==> config.mk <==
export PLATFORM = asap7
export DESIGN_NAME = johnson_step_ctrl
export DESIGN_NICKNAME = d
export VERILOG_FILES = /design/src/rtl/johnson_ctrl_pkg.sv /design/src/rtl/johnson_stage.sv /design/src/rtl/johnson_step_ctrl.sv
export SDC_FILE = /design/constraint.sdc
export NUM_CORES = 1
export LEC_CHECK = 0
export ABC_CLOCK_PERIOD_IN_PS = 260
export BUFFER_PORTS_ARGS = -buffer_cell BUFx2_ASAP7_75t_R
export CAP_MARGIN = 20
export CELL_PAD_IN_SITES_DETAIL_PLACEMENT = 1
export CELL_PAD_IN_SITES_GLOBAL_PLACEMENT = 2
export CORE_ASPECT_RATIO = 1.2
export CORE_UTILIZATION = 38
export CORNER = BC
export CTS_BUF_LIST = BUFx4_ASAP7_75t_R BUFx8_ASAP7_75t_R
export CTS_CLUSTER_DIAMETER = 20
export DETAILED_ROUTE_END_ITERATION = 7
export GPL_TIMING_DRIVEN = 0
export PLACE_DENSITY = 0.85
export RECOVER_POWER = 50
export SYNTH_ARGS = -nofsm -noshare
export SYNTH_HDL_FRONTEND = slang
export SYNTH_SLANG_ARGS = --single-unit
==> constraint.sdc <==
# times in ps, capacitances in fF
create_clock -name clk -period 260 [get_ports clk]
set_input_delay 13 -clock clk [delete_from_list [all_inputs] [get_ports clk]]
set_output_delay 13 -clock clk [all_outputs]
set_load 3 [all_outputs]
==> src/rtl/johnson_ctrl_pkg.sv <==
// johnson_ctrl_pkg: shared state encoding, reset pattern and phase decode for the Johnson step controller
package johnson_ctrl_pkg;

    typedef enum logic [1:0] {IDLE, RUN, DONE} state_t;

    localparam logic [3:0] JC_RESET_STATE = 4'b0001;

    function automatic logic [2:0] jc_phase(input logic [3:0] q);
        case (q)
            4'b0001: return 3'd0;
            4'b0011: return 3'd1;
            4'b0111: return 3'd2;
            4'b1111: return 3'd3;
            4'b1110: return 3'd4;
            4'b1100: return 3'd5;
            4'b1000: return 3'd6;
            4'b0000: return 3'd7;
            default: return 3'd0;
        endcase
    endfunction

    function automatic logic jc_legal(input logic [3:0] q);
        return q == JC_RESET_STATE || jc_phase(q) != 3'd0;
    endfunction

endpackage

==> src/rtl/johnson_stage.sv <==
// johnson_stage: 4-bit Johnson register with illegal-state recovery; reverse stepping under JOHNSON_CTRL_REVERSE_EN
import johnson_ctrl_pkg::*;

module johnson_stage (
    input  logic       clk,
    input  logic       rst,
    input  logic       step,
    input  logic       rev,
    output logic [3:0] q
);

    logic [3:0] nxt;

`ifdef JOHNSON_CTRL_REVERSE_EN
    // next pattern in the selected direction, or the reset pattern if q has left the ring
    always_comb nxt = !jc_legal(q) ? JC_RESET_STATE : rev ? {~q[0], q[3:1]} : {q[2:0], ~q[3]};
`else
    logic unused_rev;
    assign unused_rev = rev;
    // forward-only next pattern, or the reset pattern if q has left the ring
    always_comb nxt = !jc_legal(q) ? JC_RESET_STATE : {q[2:0], ~q[3]};
`endif

    // q only moves on a step request and is otherwise held across runs
    always_ff @(posedge clk) begin
        if (rst) q <= JC_RESET_STATE;
        else if (step) q <= nxt;
    end

endmodule

==> src/rtl/johnson_step_ctrl.sv <==
// johnson_step_ctrl: runs a Johnson stage for N steps or continuously at a programmable rate; JOHNSON_CTRL_REVERSE_EN enables dir
import johnson_ctrl_pkg::*;

module johnson_step_ctrl #(
    parameter int CNT_W = 8,
    parameter int DIV_W = 8
) (
    input  logic             clk,
    input  logic             rst,
    input  logic             start,
    input  logic [CNT_W-1:0] steps,
    input  logic [DIV_W-1:0] div,
    input  logic             dir,
    input  logic             stop,
    output logic [3:0]       q,
    output logic [2:0]       phase,
    output logic             busy,
    output logic             step_stb,
    output logic             done
);

    state_t           state;
    logic [DIV_W-1:0] div_l, div_cnt;
    logic [CNT_W-1:0] remaining;
    logic             cont, step, rev;

    assign step  = state == RUN && !stop && div_cnt == '0;
    assign busy  = state != IDLE;
    assign done  = state == DONE;
    assign phase = jc_phase(q);

`ifdef JOHNSON_CTRL_REVERSE_EN
    logic dir_l;
    // direction is frozen for the whole run
    always_ff @(posedge clk) begin
        if (rst) dir_l <= 1'b0;
        else if (state == IDLE && start && !stop) dir_l <= dir;
    end
    assign rev = dir_l;
`else
    logic unused_dir;
    assign unused_dir = dir;
    assign rev = 1'b0;
`endif

    // run FSM with rate divider and step counter; a stop always wins over a due step
    always_ff @(posedge clk) begin
        if (rst) begin
            state     <= IDLE;
            div_l     <= '0;
            div_cnt   <= '0;
            remaining <= '0;
            cont      <= 1'b0;
            step_stb  <= 1'b0;
        end else begin
            step_stb <= step;
            if (state == IDLE) begin
                if (start && !stop) begin
                    state     <= RUN;
                    div_l     <= div;
                    div_cnt   <= div;
                    remaining <= steps;
                    cont      <= steps == '0;
                end
            end else if (state == RUN) begin
                if (stop) state <= DONE;
                else if (div_cnt == '0) begin
                    div_cnt <= div_l;
                    if (!cont) remaining <= remaining - 1'b1;
                    if (!cont && remaining == CNT_W'(1)) state <= DONE;
                end else div_cnt <= div_cnt - 1'b1;
            end else state <= IDLE;
        end
    end

    johnson_stage u_stage (
        .clk  (clk),
        .rst  (rst),
        .step (step),
        .rev  (rev),
        .q    (q)
    );

endmodule

==> asap7_excerpts/config.mk <==
# Some lines of asap7/config.mk
# A value set with ?= is a default, which the design's own settings replace.
export DONT_USE_CELLS          = *x1p*_ASAP7* *xp*_ASAP7*
export DONT_USE_CELLS          += SDF* ICG*
export IO_PLACER_H             ?= M4
export IO_PLACER_V             ?= M5
export MIN_ROUTING_LAYER       ?= M2
export MIN_CLK_ROUTING_LAYER   ?= M4
export MAX_ROUTING_LAYER       ?= M7
==> asap7_excerpts/tech.lef <==
# Some lines of asap7/lef/asap7_tech_1x_201209.lef
LAYER M1
  TYPE ROUTING ;
  DIRECTION VERTICAL ;
  PITCH 0.036 ;
  WIDTH 0.018 ;
END M1
LAYER M2
  TYPE ROUTING ;
  DIRECTION HORIZONTAL ;
  WIDTH 0.018 ;
  PITCH 0.045 0.036 ;
END M2
LAYER M3
  TYPE ROUTING ;
  DIRECTION VERTICAL ;
  PITCH 0.036 ;
  WIDTH 0.018 ;
END M3
LAYER M4
  TYPE ROUTING ;
  DIRECTION HORIZONTAL ;
  PITCH 0.048 ;
  WIDTH 0.024 ;
END M4
LAYER M5
  TYPE ROUTING ;
  DIRECTION VERTICAL ;
  PITCH 0.048 ;
  WIDTH 0.024 ;
END M5
LAYER M6
  TYPE ROUTING ;
  DIRECTION HORIZONTAL ;
  PITCH 0.064 ;
  WIDTH 0.032 ;
END M6
LAYER M7
  TYPE ROUTING ;
  DIRECTION VERTICAL ;
  PITCH 0.064 ;
  WIDTH 0.032 ;
  TYPE ROUTING ;
  DIRECTION VERTICAL ;
END M7
# Some lines of asap7/lef/asap7sc7p5t_28_R_1x_220121a.lef
SITE asap7sc7p5t
  CLASS CORE ;
  SIZE 0.054 BY 0.270 ;
END asap7sc7p5t
==> asap7_excerpts/setRC.tcl <==
# Some lines of asap7/setRC.tcl
# Resistance in kohm and capacitance in fF, per um of wire. Final timing uses extracted values instead.
set_layer_rc -layer M2 -resistance 4.62311E-02 -capacitance 1.84542E-01
set_layer_rc -layer M3 -resistance 3.63251E-02 -capacitance 1.53955E-01
set_layer_rc -layer M4 -resistance 2.03083E-02 -capacitance 1.89434E-01
set_layer_rc -layer M5 -resistance 1.93005E-02 -capacitance 1.71593E-01
set_layer_rc -layer M6 -resistance 1.18619E-02 -capacitance 1.76146E-01
set_layer_rc -layer M7 -resistance 1.25311E-02 -capacitance 1.47030E-01
set_wire_rc -signal -resistance 3.23151E-02 -capacitance 1.73323E-01
set_wire_rc -clock -resistance 5.13971E-02 -capacitance 1.44549E-01
==> asap7_excerpts/cells.lib <==
/* An excerpt, not the whole library; the values are those that the flow read. It holds, for a
   selection of cell families, the type with the most instances after synthesis of the first run.
   Some cells of the worst setup path after synthesis of the first run are included. Delay tables
   are given for some arcs of that path. Of an arc's conditions, only those that set its delay on
   the path are kept. Units and nominal conditions, the same in each file, are given once. Other
   cells, attributes and tables are omitted. */
/* asap7/lib/NLDM/asap7sc7p5t_AO_RVT_FF_nldm_211120.lib.gz */
library (asap7sc7p5t_AO_RVT_FF_nldm_211120) {
  delay_model : table_lookup;
  capacitive_load_unit (1,ff);
  leakage_power_unit : "1pW";
  time_unit : "1ps";
  voltage_unit : "1V";
  nom_temperature : 0;
  nom_voltage : 0.77;
  operating_conditions (PVT_0P77V_0C) {
    process : 1;
    temperature : 0;
    voltage : 0.77;
  }
  lu_table_template (delay_template_7x7_x1) {
    variable_1 : input_net_transition;
    variable_2 : total_output_net_capacitance;
  }
  cell (AO33x2_ASAP7_75t_R) {
    area : 0.1458;
    pin (Y) {
      direction : output;
      function : "(A1 * A2 * A3) + (B1 * B2 * B3)";
      max_capacitance : 92.16;
      timing () {
        related_pin : "B2";
        timing_sense : positive_unate;
        timing_type : combinational;
        when : "(A1 * A2 * !A3 * B1 * B3)";
        cell_rise (delay_template_7x7_x1) {
          index_1 ("5, 10, 20, 40, 80, 160, 320");
          index_2 ("1.44, 2.88, 5.76, 11.52, 23.04, 46.08, 92.16");
          values ( \
            "21.6991, 24.9071, 30.1236, 38.9295, 54.8252, 85.4537, 146.239", \
            "22.7064, 25.9114, 31.1122, 39.932, 55.8337, 86.4566, 147.242", \
            "24.7513, 27.9489, 33.1386, 41.9617, 57.8674, 88.4951, 149.285", \
            "28.1357, 31.391, 36.6664, 45.5009, 61.4611, 92.0886, 152.894", \
            "33.1899, 36.5281, 41.8776, 50.8682, 66.9835, 97.7166, 158.475", \
            "39.5644, 43.0749, 48.6318, 57.7582, 73.9175, 104.716, 165.76", \
            "46.4588, 50.3843, 56.4004, 65.9309, 82.319, 113.135, 174.04" \
          );
        }
      }
    }
    pin (A1) {
      direction : input;
      capacitance : 0.545852;
    }
    pin (A2) {
      direction : input;
      capacitance : 0.48147;
    }
    pin (A3) {
      direction : input;
      capacitance : 0.514887;
    }
    pin (B1) {
      direction : input;
      capacitance : 0.579361;
    }
    pin (B2) {
      direction : input;
      capacitance : 0.521092;
    }
    pin (B3) {
      direction : input;
      capacitance : 0.542474;
    }
  }
}
/* asap7/lib/NLDM/asap7sc7p5t_INVBUF_RVT_FF_nldm_220122.lib.gz */
library (asap7sc7p5t_INVBUF_RVT_FF_nldm_211120) {
  cell (INVx1_ASAP7_75t_R) {
    area : 0.04374;
    leakage_power () {
      value : 32.6162;
    }
    pin (Y) {
      direction : output;
      function : "!A";
      max_capacitance : 46.08;
    }
    pin (A) {
      direction : input;
      capacitance : 0.683716;
    }
  }
}
/* asap7/lib/NLDM/asap7sc7p5t_OA_RVT_FF_nldm_211120.lib.gz */
library (asap7sc7p5t_OA_RVT_FF_nldm_211120) {
  cell (OA211x2_ASAP7_75t_R) {
    area : 0.11664;
    leakage_power () {
      value : 109.87;
    }
    pin (Y) {
      direction : output;
      function : "(A1 * B * C) + (A2 * B * C)";
      max_capacitance : 92.16;
    }
    pin (A1) {
      direction : input;
      capacitance : 0.541166;
    }
    pin (A2) {
      direction : input;
      capacitance : 0.570419;
    }
    pin (B) {
      direction : input;
      capacitance : 0.437017;
    }
    pin (C) {
      direction : input;
      capacitance : 0.447261;
    }
  }
}
/* asap7/lib/NLDM/asap7sc7p5t_SIMPLE_RVT_FF_nldm_211120.lib.gz */
library (asap7sc7p5t_SIMPLE_RVT_FF_nldm_250407) {
  lu_table_template (delay_template_7x7) {
    variable_1 : input_net_transition;
    variable_2 : total_output_net_capacitance;
  }
  cell (AND2x2_ASAP7_75t_R) {
    area : 0.08748;
    pin (Y) {
      direction : output;
      function : "(A * B)";
      max_capacitance : 92.16;
      timing () {
        related_pin : "A";
        timing_sense : positive_unate;
        timing_type : combinational;
        cell_rise (delay_template_7x7) {
          index_1 ("5, 10, 20, 40, 80, 160, 320");
          index_2 ("1.44, 2.88, 5.76, 11.52, 23.04, 46.08, 92.16");
          values ( \
            "14.6598, 17.17, 21.5001, 29.4075, 44.7369, 75.1888, 135.979", \
            "15.6383, 18.1461, 22.4705, 30.3905, 45.7243, 76.1816, 136.974", \
            "17.3846, 19.9057, 24.2429, 32.1739, 47.51, 77.9639, 138.773", \
            "19.8962, 22.4671, 26.8813, 34.9042, 50.2666, 80.7151, 141.524", \
            "23.2849, 25.939, 30.4172, 38.4643, 53.8928, 84.4278, 145.21", \
            "27.1954, 30.0272, 34.6335, 42.7842, 58.2199, 88.7112, 149.591", \
            "30.6448, 33.8535, 38.8418, 47.1981, 62.8445, 93.355, 154.276" \
          );
        }
      }
    }
    pin (A) {
      direction : input;
      capacitance : 0.565527;
    }
    pin (B) {
      direction : input;
      capacitance : 0.577011;
    }
  }
}
/* asap7/lib/NLDM/asap7sc7p5t_SEQ_RVT_FF_nldm_220123.lib */
library (asap7sc7p5t_SEQ_RVT_FF_nldm_220123) {
  cell (DFFHQNx1_ASAP7_75t_R) {
    area : 0.2916;
    leakage_power () {
      value : 150.698;
    }
    pin (QN) {
      direction : output;
      function : "IQN";
      max_capacitance : 46.08;
    }
    pin (CLK) {
      direction : input;
      capacitance : 0.52201;
    }
    pin (D) {
      direction : input;
      capacitance : 0.62135;
    }
    ff (IQN,IQNN) {
      clocked_on : "CLK";
      next_state : "!D";
    }
  }
}
Yosys cells after proc, flatten, opt, wreduce, memory -nomap -nowiden
Memory sizes are Yosys's and may differ from the RTL's. A register that Yosys moved wholly into a read port is not among the register bits.
Cells that the tools add are included.
{ "classes": {"addsub": 2, "n_eq_ne": 9, "muxes": 22, "bitwise_logic": 1, "n_reduce_logical": 18} }
{ "ops": {"columns": ["operator", "n"], "rows": [
  ["two-way mux 8 bit", 11],
  ["two-way mux 4 bit", 5],
  ["zero test 8 bit", 2],
  ["subtractor 8 x 1 -> 8 bit, second input constant", 2],
  ["two-way mux 2 bit", 6],
  ["equality test 8 x 1 -> 1 bit, second input constant", 1],
  ["!= test 4 x 2 -> 1 bit, second input constant", 2],
  ["!= test 2 x 1 -> 1 bit, second input constant", 3],
  ["AND reduction 3 bit", 2],
  ["nonzero test 2 bit", 3],
  ["AND reduction 5 bit", 1],
  ["equality test 4 x 1 -> 1 bit, second input constant", 1],
  ["logical AND 1 bit", 4],
  ["nonzero test 3 bit", 1],
  ["equality test 2 x 1 -> 1 bit, second input constant", 1],
  ["equality test 2 bit, second input constant", 1],
  ["zero test 1 bit", 2],
  ["zero test 2 bit", 1],
  ["AND reduction 2 bit", 1],
  ["logical OR 1 bit", 1],
  ["NOT 1 bit", 1]
]} }
{ "totals": {"register_bits": 32, "mem_bits_ro": 96, "in_bits": 21, "out_inout_bits": 10, "word_cells": 61, "n_memories": 2} }
{ "memory_table": {"columns": ["memory", "words", "width", "rd", "rd_clocked_by_memory_dff", "wr", "line_no", "source"], "rows": [
  ["(name not given)", 16, 3, 1, 1, 0, "johnson_ctrl_pkg.sv:9", "case (q)"],
  ["(name not given)", 16, 3, 1, 1, 0, "johnson_ctrl_pkg.sv:9", null]
]} }

Logic depth before layout (Yosys ltp)
Gate-level depths: netlist of the first run.
{ "depth": {"ltp_word": 7, "depth_mapped": 8, "depth_no_buf": 6} }

Hierarchy
Synthesis of the first run repeated with hierarchy kept, for this count alone.
{ "hier_totals": {"cells_unflattened": 242, "area_unflattened_um2": 31.595} }
{ "modules_own_cells": {"columns": ["mod", "instances", "cells_per_inst", "area_each_um2", "seq_area_each_um2"], "rows": [
  ["johnson_step_ctrl", 1, 204, 26.375, 8.165],
  ["johnson_stage", 1, 38, 5.220, 2.041]
]} }

Worst setup path after synthesis of the first run
No wires, ideal clock.
{ "synth_path": {"path_kind": "reg-to-reg", "from": "register div_cnt[0]", "to": "register remaining[5]", "setup_time_ps": 15.3, "t_arrival_ps": 198.2, "t_required_ps": 244.7, "setup_slack_ps": 46.4, "path_stages_with_launch": 8, "path_buffers": 2, "synth_period_minus_slack_ps": 213.6, "cell_sequence": "DFFHQNx1 -> BUFx6f -> AND4x2 -> AND2x2 -> AO21x1 -> AND2x2 -> BUFx2 -> AO33x2"} }
{ "synth_between": {"elab_chain_cells": 3} }
{ "synth_lines": {"columns": ["element", "line_no", "source"], "rows": [
  ["start, declared", "johnson_step_ctrl.sv:23", "logic [DIV_W-1:0] div_l, div_cnt;"],
  ["start signal, assigned", "johnson_step_ctrl.sv:61", "div_cnt <= div;"],
  ["start signal, assigned", "johnson_step_ctrl.sv:68", "div_cnt <= div_l;"],
  ["start signal, assigned", "johnson_step_ctrl.sv:71", "end else div_cnt <= div_cnt - 1'b1;"],
  ["zero test 8 bit", "johnson_step_ctrl.sv:67", "else if (div_cnt == '0) begin"],
  ["nonzero test 2 bit (no line)", null, null],
  ["AND reduction 5 bit (no line)", null, null],
  ["end signal, assigned", "johnson_step_ctrl.sv:62", "remaining <= steps;"],
  ["end signal, assigned", "johnson_step_ctrl.sv:69", "if (!cont) remaining <= remaining - 1'b1;"],
  ["end, declared", "johnson_step_ctrl.sv:24", "logic [CNT_W-1:0] remaining;"]
]} }
Every way passes these cells.
A chain may end at the register's enable or synchronous reset.

Final worst setup path of the first run
Ends and elaborated chain as after synthesis.

Cells and area after synthesis of the first run, for the excerpt's cell types
{ "synth_cell_usage": {"columns": ["cell_type", "n", "area_um2"], "rows": [
  ["DFFHQNx1", 35, 10.206],
  ["INVx1", 34, 1.487],
  ["OA211x2", 23, 2.683],
  ["AND2x2", 6, 0.525],
  ["AO33x2", 2, 0.292],
  ["other types (25)", 131, 13.253],
  ["total", 231, 28.446]
]} }

Cell delays on the worst setup path before layout of the first run
No wires, ideal clock.
{ "synth_path_start": {"path_kind": "reg-to-reg", "launch_clock_arrival_ps": 0.0} }
{ "synth_arcs": {"columns": ["cell_type", "arc", "edge_in_out", "input_transition_ps", "fanout", "load_fF", "arc_delay_ps"], "rows": [
  ["DFFHQNx1", "CLK -> QN", "rise -> rise", 0.0, 1, 1.33, 35.1],
  ["BUFx6f", "A -> Y", "rise -> rise", 16.7, 7, 5.53, 16.0],
  ["AND4x2", "D -> Y", "rise -> rise", 9.1, 6, 4.30, 32.7],
  ["AND2x2", "A -> Y", "rise -> rise", 21.1, 7, 7.03, 26.1],
  ["AO21x1", "A2 -> Y", "rise -> rise", 24.8, 1, 0.58, 16.1],
  ["AND2x2", "B -> Y", "rise -> rise", 7.4, 6, 5.83, 22.2],
  ["BUFx2", "A -> Y", "rise -> rise", 21.2, 10, 7.56, 26.1],
  ["AO33x2", "B2 -> Y", "rise -> rise", 25.4, 1, 0.62, 23.8]
]} }
{ "synth_path_end": {"t_arrival_ps": 198.2, "t_required_ps": 244.7, "setup_slack_ps": 46.4} }

==> results of run 1 <==
==> layer usage <==
metal  GRT usage  vias to the layer above  part of all wire
M5        0.0214                        0             0.026
M4        0.0211                       20             0.062
M6             0                        0                 0
M7             0                        -                 0
M3         0.148                       89              0.48
M1             -                      914                 -
M2         0.162                     1270              0.43
==> state kept, by name (all words and copies together) (netlist names) <==
signal     flops
cont           1
remaining      8
div_l          8
u_stage.q      4
state          2
step_stb       1
div_cnt        8
phase          3
==> cells in the final DEF, fill, tap and decap left out, drive strengths merged <==
master,n
AOI221,1
AND3,6
AO21,21
AO221,2
OA21,6
BUF,61
AND4,6
NAND2,22
DFFHQN,35
OR4,2
OR3,13
NOR2,4
AND5,3
XNOR2,3
XOR2,1
AO33,2
INV,34
OAI21,5
AO32,9
OR5,1
AND2,6
AOI21,8
OA211,23
AO22,3
==> synth_stat cells <==
cell	count
AND4x1	5
BUFx2	13
AND2x2	6
NAND2x1	21
AND5x1	2
OR5x1	1
AO21x1	21
INVx1	34
BUFx4f	1
AO32x1	9
OR4x1	2
BUFx6f	1
OA21x2	6
OAI21x1	5
AOI221x1	1
OR3x2	1
AOI21x1	8
NOR2x1	4
AND5x2	1
AND3x1	6
AO22x1	3
OR3x1	12
NAND2x2	1
DFFHQNx1	35
OA211x2	23
XNOR2x2	3
AND4x2	1
AO221x1	2
XOR2x1	1
AO33x2	2
==> per-stage QoR <==
step | hold WS, ps | setup slack (ps) | area [µm²] | power (mW) | utilization
6_report | 1.65 | 25.2 | 34.0 | 0.520 | 0.473
5_1_grt | 0.882 | 21.3 | 34.0 | 0.534 | 0.473
4_1_cts | 1.78 | 33.4 | 34.2 | 0.523 | 0.475
3_5_place_dp | 37.0 | 30.0 | 32.5 | 0.366 | 0.452
3_3_place_gp | 36.4 | 31.4 | 32.5 | 0.365 | 0.452
2_1_floorplan | 24.1 | 46.4 | 28.4 | 0.343 | -
==> tightest hold or removal path: stages <==
cell and delay (ps):
BUFx2 11, AO21x1 14, AO32x1 18
==> power breakdown <==
part | switching (mW) | leakage (nW) | internal, mW
Sequential | 0.0120 | 5.67 | 0.220
Combinational | 0.0649 | 13.9 | 0.0633
Clock | 0.0696 | 0.761 | 0.0894
==> repair_timing <==
item / in CTS / in global routing
hold buffers: 10 / 0
endpoints found under the hold margin: 10 / 0
endpoints found under the setup margin: 0 / 0
==> worst max path at each step <==
stage | start | endpoint | slack (ps) | cells past startpoint
after CTS | div_cnt[0] | remaining[5] | 33 | 7
after detailed placement | div_cnt[0] | remaining[5] | 30 | 7
after floorplan | div_cnt[0] | remaining[5] | 46 | 7
after global routing | div_cnt[0] | remaining[5] | 21 | 7
final | div_cnt[0] | remaining[5] | 25 | 7
after global placement | div_cnt[0] | remaining[5] | 31 | 7
==> cell type report <==
cell class | instances | share of cell area
multi-input cells | 147 | 0.455
flip-flops and latches | 35 | 0.300
repair buffers | 38 | 0.0814
well taps | 68 | 0.0583
inverters | 34 | 0.0437
plain buffers | 15 | 0.0334
clock buffers | 8 | 0.0283
==> logic make-up after synthesis <==
logic type	Yosys count	share of synthesized area
XOR/XNOR	4	0.0231
AND/OR/NAND/NOR	63	0.211
buffers and inverters	49	0.0948
flip-flops	35	0.359
AO/OA/AOI/OAI	80	0.312
==> flow_metrics.tcl, run 1 <==
set metrics [dict create \
    grt_pass1_vias 2272 \
    fin_nets 297 \
    layout-drive-gt1-share 0.372 \
    die_area_um2 114 \
    r2r_start "div_cnt[0]" \
    grt_max_degree 11 \
    finalSetupTns_ps 0 \
    htree_levels 2 \
    syn_avg_cell_area_um2 0.123 \
    finalCritPeriodShare 0.903 \
    clock_skew_ps 2.34 \
    yosysSeqAreaShare 0.359 \
    synthCells 231 \
    cts_made_buffers 5 \
    post-route-drc-count 0 \
    crit_path_top_delay_cell "AND4x1" \
    multi_input_area_um2 15.5 \
    worstPathMaxFanout 10 \
    yosys.area.top_type_share 0.359 \
    fillCellCount 497 \
    startpoint_type "flip-flop" \
    hold_path.startpoint "steps[1]" \
    die_y_um 11.5 \
    rows 34 \
    drv_cap 0 \
    wl_m2_um 279 \
    critPathArrivalTime_ps 269 \
    regArea_um2 10.2 \
    syn2layout_area_growth_pct 19.6 \
    synth_area_um2 28.4 \
    whs_path_depth 3 \
    dp_hpwl_um 469 \
    cts-resized-gates 0 \
    postCtsSetupBuffers 0 \
    synth_area_leaders "DFFHQNx1 36%, OA211x2 9.4%, AO21x1 6.5%" \
    io_pins 31 \
    drt_iter0_markers 43 \
    instances_no_fill 345 \
    cp-end-kind "flip-flop" \
    route.m4.wl_um 40 \
    p_per_area_mw_per_mm2 15300 \
    finalSetupViolations 0 \
    grt_usage 0.0725 \
    die_x_um 9.90 \
    dr.pass1.iters 4 \
    crit_buf_inv 2 \
    cp_top_family "simple AND/OR/NAND/NOR gates" \
    clkTransAtPathRegs_ps 17 \
    wl_per_cell_um 1.88 \
    yosysWarnings 1 \
    io_buffers 28 \
    vdd_ir_drop_max_v 0.00277 \
    initial_core_util 0.396 \
    gp_congestion 0.513 \
    clk_latency_ps 42 \
    holdCritPathClass "in2reg" \
    wl_m3_um 310 \
    slew_headroom 0.851 \
    crit_type "reg2reg" \
    yosysTopAreaCell "DFFHQNx1" \
    reg2reg_slack_ps 25 \
    worst_pin_slew_ps 47.6 \
    cts_root_buffer "BUFx4" \
    drt_wl_total_um 648 \
    r2r_end "remaining[5]" \
    grt_pass1_wl_mm 1.07 \
    status "completed" \
    p_leak_nw 20.3 \
    min_period_ps 235 \
    vias 2293 \
    synth_nets 252 \
    antenna_cells 0 \
    ys_seq_elements 35 \
    numPlacedInstances 327 \
    hold_path_end "remaining[1]" \
    grt_setup_unrepaired "false" \
    routed_via_density 6.65 \
    numClockSinks 35 \
    overflow 0 \
    hold_viol 0 \
    cp.required_ps 294 \
    coreArea_um2 71.9 \
    antenna_left 0 \
    r2r_cells 7 \
    timing.fmax_ghz 4.26 \
    cts_tree "built" \
    clockBufferDepth 2 \
    cp_slowest_stage_delay_ps 40 \
    maxSlewViolCount 0 \
    synthDistinctLibCells 30 \
    cp_cell_sequence "BUFx2 -> AND4x1 -> AND2x2 -> AO21x1 -> AND2x2 -> BUFx2 -> AO33x2" \
]
Note: power is estimated with default switching activity, not from simulation.
==> run 2, diff against run 1 <==
- CORE_UTILIZATION: 38 -> 39
- SYNTH_HIERARCHICAL: unset -> 1
- SYNTH_MINIMUM_KEEP_SIZE: unset -> 0
==> run 2 against run 1 <==
Compared with the run above: largest power group unchanged; hold slack worse by 0.98 ps; critical path type unchanged; via count up 4.6%; register-to-register slack worse by 16 ps.
==> flow_metrics.tcl, run 2 <==
set metrics [dict create \
    htree_levels 2 \
    die_y_um 11.9 \
    startpoint_type "flip-flop" \
    yosysTopAreaCell "DFFHQNx1" \
    clkPwrFrac 0.258 \
    synth_area_leaders "DFFHQNx1 32%, OA211x2 6.6%, AND3x1 5.5%" \
    dp_slack_ps 1.73 \
    setup_ws_ps 9.47 \
    coreArea_um2 79.3 \
    drt_iter0_markers 40 \
    synth-async-reset-ratio 0 \
    numClockSinks 35 \
    io_buffers 29 \
    yosysWarnings 33 \
    slew_headroom 0.789 \
    route.m4.wl_um 48 \
    p_int_mw 0.369 \
    seq_power_share 0.441 \
    fillCellCount 555 \
    antenna_left 0 \
    grt_setup_unrepaired "false" \
    yosys.area_share.adder 0 \
    cts_root_buffer "BUFx4" \
    layout-drive-gt1-share 0.427 \
    dr.pass1.iters 2 \
    timing.fmax_ghz 3.99 \
    initial_core_util 0.399 \
    layout_common_cells "49 x BUFx2, 34 x DFFHQNx1, 29 x INVx1" \
    yosys.area.top_type_share 0.323 \
    finalSetupViolations 0 \
    clockBufferDepth 2 \
    die_area_um2 121 \
    drt_wl_total_um 702 \
    combPwrFrac 0.301 \
    yosysMostFrequentCell "DFFHQNx1" \
    synth_compound_area_frac 0.267 \
    drv_cap 0 \
    overflow 0 \
    syn_avg_cell_area_um2 0.131 \
    hold_viol 0 \
    grt_pass1_wl_mm 1.11 \
    status "completed" \
    finalCritPeriodShare 0.964 \
    worstPathMaxFanout 9 \
    wl_m2_um 279 \
    clkTransAtPathRegs_ps 16 \
    instances_no_fill 360 \
    cts_made_buffers 5 \
    p_leak_nw 23.2 \
    layout_commonest_cell "BUFx2" \
    crit_type "reg2reg" \
    p_per_area_mw_per_mm2 14500 \
    die_x_um 10.2 \
    routed_via_density 6.66 \
    wl_m3_um 356 \
    holdCritPathClass "in2reg" \
    synthCells 242 \
    grt_pass1_vias 2344 \
    vdd_ir_drop_max_v 0.00292 \
    synthXorXnorAreaFrac 0.0360 \
    cp.required_ps 294 \
    antenna_cells 0 \
    maxSlewViolCount 0 \
    synthDistinctLibCells 42 \
    yosysSeqAreaShare 0.323 \
    wl_per_cell_um 1.95 \
    synth_comb_area_leader "simple AND/OR/NAND/NOR gates" \
    cp-end-kind "flip-flop" \
    vias 2399 \
    clk_latency_ps 42 \
    io_pins 31 \
    post-route-drc-count 0 \
    switching_share 0.307 \
    gp_congestion 0.516 \
    min_period_ps 251 \
    numPlacedInstances 342 \
    postCtsSetupBuffers 0 \
    finalSetupTns_ps 0 \
    fin_nets 308 \
    p_sw_mw 0.163 \
    synthSimpleGateAreaFrac 0.277 \
    grt_max_degree 11 \
    synth_flop_cell "DFFHQNx1" \
    grt_usage 0.0732 \
    final_util 0.464 \
    dp_hpwl_um 517 \
    critPathArrivalTime_ps 285 \
    rows 36 \
    clock_skew_ps 2.69 \
    synth_area_um2 31.6 \
    syn2layout_area_growth_pct 16.3 \
    worst_pin_slew_ps 67.4 \
    cts_tree "built" \
    whs_ps 0.668 \
    ys_seq_elements 35 \
    ys_top_cells_by_count "35 x DFFHQNx1, 27 x INVx1, 20 x AND3x1" \
    top_regs "div_cnt (8), div_l (8), remaining (8)" \
]
-- run 2: final timing paths --
path | startpoint | end | slack [ps] | depth (start not counted)
max | div_cnt[1] | flip-flop | 9 | 9
min | steps[4] | remaining[4] | 0.7 | 4
max reg2reg | div_cnt[1] | flip-flop | 9 | 9
min reg2reg | div_l[3] | div_cnt[3] | 49 | 2
-- run 2: layout make-up --
class                   count  area, µm²  area share
clock inverters             1     0.0583     0.00159
inverters                  29       1.27      0.0345
clock buffers               7      0.714      0.0194
well taps                  72       2.10      0.0571
plain buffers              14       1.28      0.0349
repair buffers             39       2.84      0.0774
flip-flops and latches     35       10.2       0.278
multi-input cells         163       18.3       0.497
-- run 2: critical path: stages (launching register included) --
cell      delay (ps)
DFFHQNx1          51
AND4x1            28
BUFx6f            17
AND2x2            21
AND2x2            22
AND4x1            26
AO221x1           23
BUFx6f            15
XNOR2x1           16
OA211x2           21
-- run 2: through the flow --
| stage | cell area (µm²) | power (mW) |
|---|---|---|
| 3_3_place_gp | 35.8 | 0.402 |
| 2_1_floorplan | 31.6 | 0.377 |
| 5_1_grt | 36.8 | 0.546 |
| 6_report | 36.8 | 0.532 |
| 3_5_place_dp | 35.8 | 0.404 |
| 4_1_cts | 37.3 | 0.538 |
-- run 2: repair_timing --
item,4_1_cts,5_1_grt
setup endpoints to repair,0,1
resized for setup,0,1
endpoints found under the hold margin,16,0
hold buffers,10,0
-- run 2: per-layer routing --
metal  vias up  part of all wire  track usage
M1         956                 -            -
M2        1331              0.40        0.159
M3          96              0.51        0.159
M4          16             0.068       0.0191
M5           0             0.023       0.0172
M6           0                 0            0
M7           -                 0            0
-- run 2: kinds of logic after synthesis --
kind of cell,count (synthesis)
xor gates and xnor gates,7
buffers and inverters,43
AOI/OAI and AO/OA,68
other,1
and+or+nand+nor,88
DFF,35
-- run 2: power groups by stage --
stage	logic [mW]	registers, mW	clock network, mW
global route	0.167	0.236	0.143
detailed placement	0.162	0.242	0
CTS	0.165	0.235	0.138
floorplan	0.137	0.240	0
global placement	0.161	0.242	0
finish	0.160	0.235	0.137
==> run 3, diff against run 2 <==
- CELL_PAD_IN_SITES_DETAIL_PLACEMENT: 1 -> unset
- CELL_PAD_IN_SITES_GLOBAL_PLACEMENT: 2 -> unset
- CORE_UTILIZATION: 39 -> 60
- PLACE_DENSITY: 0.85 -> 0.86
==> run 3 against run 2 <==
Compared with the run above: non-clock buffer count stayed put; critical path type unchanged; largest power group unchanged; sequential cell count did not move; wire length is 12% lower.
==> flow_metrics.tcl, run 3 (same netlist as run 2, synthesis figures left out) <==
set metrics [dict create \
    overflow 0 \
    p_total_mw 0.552 \
    clk_latency_ps 41 \
    numPlacedInstances 328 \
    die_x_um 8.62 \
    fillCellCount 273 \
    drt_iter0_markers 54 \
    hold_path_end "remaining[4]" \
    cp-end-kind "flip-flop" \
    holdCritPathClass "in2reg" \
    hold_viol 0 \
    top_regs "div_cnt (8), div_l (8), remaining (8)" \
    die_area_um2 85.8 \
    reg2reg_slack_ps 8 \
    fin_nets 308 \
    cts_tree "built" \
    routed_via_density 7.05 \
    hold_path.startpoint "steps[4]" \
    grt_pass1_wl_mm 1.03 \
    regArea_um2 10.2 \
    antenna_left 0 \
    crit_path_top_delay_cell "DFFHQNx2" \
    p_per_area_mw_per_mm2 15100 \
    gp_congestion 0.525 \
    crit_type "reg2reg" \
    timing.fmax_ghz 3.97 \
    p_leak_nw 23.4 \
    finalCritPeriodShare 0.968 \
    r2r_cells 9 \
    clockBufferDepth 2 \
    vdd_ir_drop_max_v 0.00279 \
    numClockSinks 35 \
    r2r_start "div_cnt[0]" \
    cts_root_buffer "BUFx4" \
    drv_cap 0 \
    slew_headroom 0.797 \
    grt_usage 0.0939 \
    clock_skew_ps 2.22 \
    critPathArrivalTime_ps 285 \
    coreArea_um2 51.6 \
    dp_hpwl_um 449 \
    grt_max_degree 11 \
    cts_made_buffers 5 \
    startpoint_type "flip-flop" \
    worstPathMaxFanout 9 \
    initial_core_util 0.612 \
    instances_no_fill 346 \
    rows 29 \
    finalSetupTns_ps 0 \
    dr.pass1.iters 3 \
    finalSetupViolations 0 \
    io_buffers 29 \
    min_period_ps 252 \
    cp.required_ps 294 \
    multi_input_area_um2 18.3 \
    clkTransAtPathRegs_ps 16 \
    post-route-drc-count 0 \
    drt_wl_total_um 615 \
    final_util 0.707 \
    layout_commonest_cell "BUFx2" \
    die_y_um 9.95 \
    grt_pass1_vias 2270 \
    grt_setup_unrepaired "false" \
    vias 2441 \
    layout-drive-gt1-share 0.427 \
    whs_path_depth 4 \
    io_pins 31 \
    maxSlewViolCount 0 \
    cp_cell_sequence "AND4x1 -> BUFx6f -> AND2x2 -> AND2x2 -> AND4x1 -> AO221x1 -> BUFx6f -> XNOR2x1 -> OA211x2" \
    worst_pin_slew_ps 64.9 \
    wl_per_cell_um 1.78 \
    antenna_cells 0 \
    status "completed" \
    cp_slowest_stage_delay_ps 52 \
    syn2layout_area_growth_pct 15.5 \
    layout_common_cells "50 x BUFx2, 34 x DFFHQNx1, 29 x INVx1" \
    htree_levels 2 \
]
==> run 3: cell types whose count changed in the layout (fill, tap and decap cells not counted) <==
| cell | previous run | this run |
|---|---|---|
| BUFx2 | 49 | 50 |
| INVx2 | 1 | 0 |
| BUFx8 | 0 | 2 |
| BUFx4 | 7 | 6 |
| BUFx4f | 1 | 0 |
==> run 3: repair_timing <==
item,in CTS,in global routing
gates resized for setup,0,1
setup endpoints to repair,0,1
hold endpoints to repair,15,0
hold buffers,10,0
setup buffers,0,0
==> run 3: worst max-delay path: cells and delay by family, from the launching register on <==
kind            cells  cell delay (ps)
compound gates      2               44
flops               1               52
simple gates        4               97
buf+inv             2               32
xor+xnor            1               15
==> run 3: final cells by class <==
cell class,instances,area share
multi-input cells,163,0.501
flip-flops and latches,35,0.280
repair buffers,39,0.0779
well taps,58,0.0463
inverters,29,0.0348
plain buffers,14,0.0340
clock buffers,8,0.0264
==> run 3: power breakdown <==
group / switching (mW) / internal [mW] / leakage [nW]
Clock: 0.0683 / 0.0894 / 0.761
Sequential: 0.0129 / 0.222 / 5.71
Combinational: 0.0780 / 0.0813 / 16.9
==> run 3: worst max-delay path by stage <==
stage / from / end / depth (start not counted)
after floorplan: div_cnt[0] / flip-flop / 9
after global placement: div_cnt[0] / flip-flop / 9
after detailed placement: div_cnt[0] / flip-flop / 9
after CTS: div_cnt[0] / flip-flop / 9
after global routing: div_cnt[1] / flip-flop / 9
final: div_cnt[0] / flip-flop / 9
==> run 3: metrics by stage <==
| step | setup WS [ps] | hold WS, ps | area [µm²] |
|---|---|---|---|
| floorplan | 16.0 | 9.35 | 31.6 |
| global route | 2.69 | 1.54 | 36.5 |
| CTS | 7.34 | 0.260 | 37.0 |
| detailed placement | 5.10 | 35.2 | 35.4 |
| global placement | 5.32 | 34.9 | 35.4 |
| finish | 8.25 | 1.05 | 36.5 |
==> run 3: metal layers <==
metal / track usage / wire length, µm / vias to the layer above
M3: 0.202 / 321 / 139
M2: 0.192 / 215 / 1327
M1: - / - / 957
M4: 0.0284 / 57 / 18
M7: 0 / 0 / -
M6: 0 / 0 / 0
M5: 0.0320 / 21 / 0
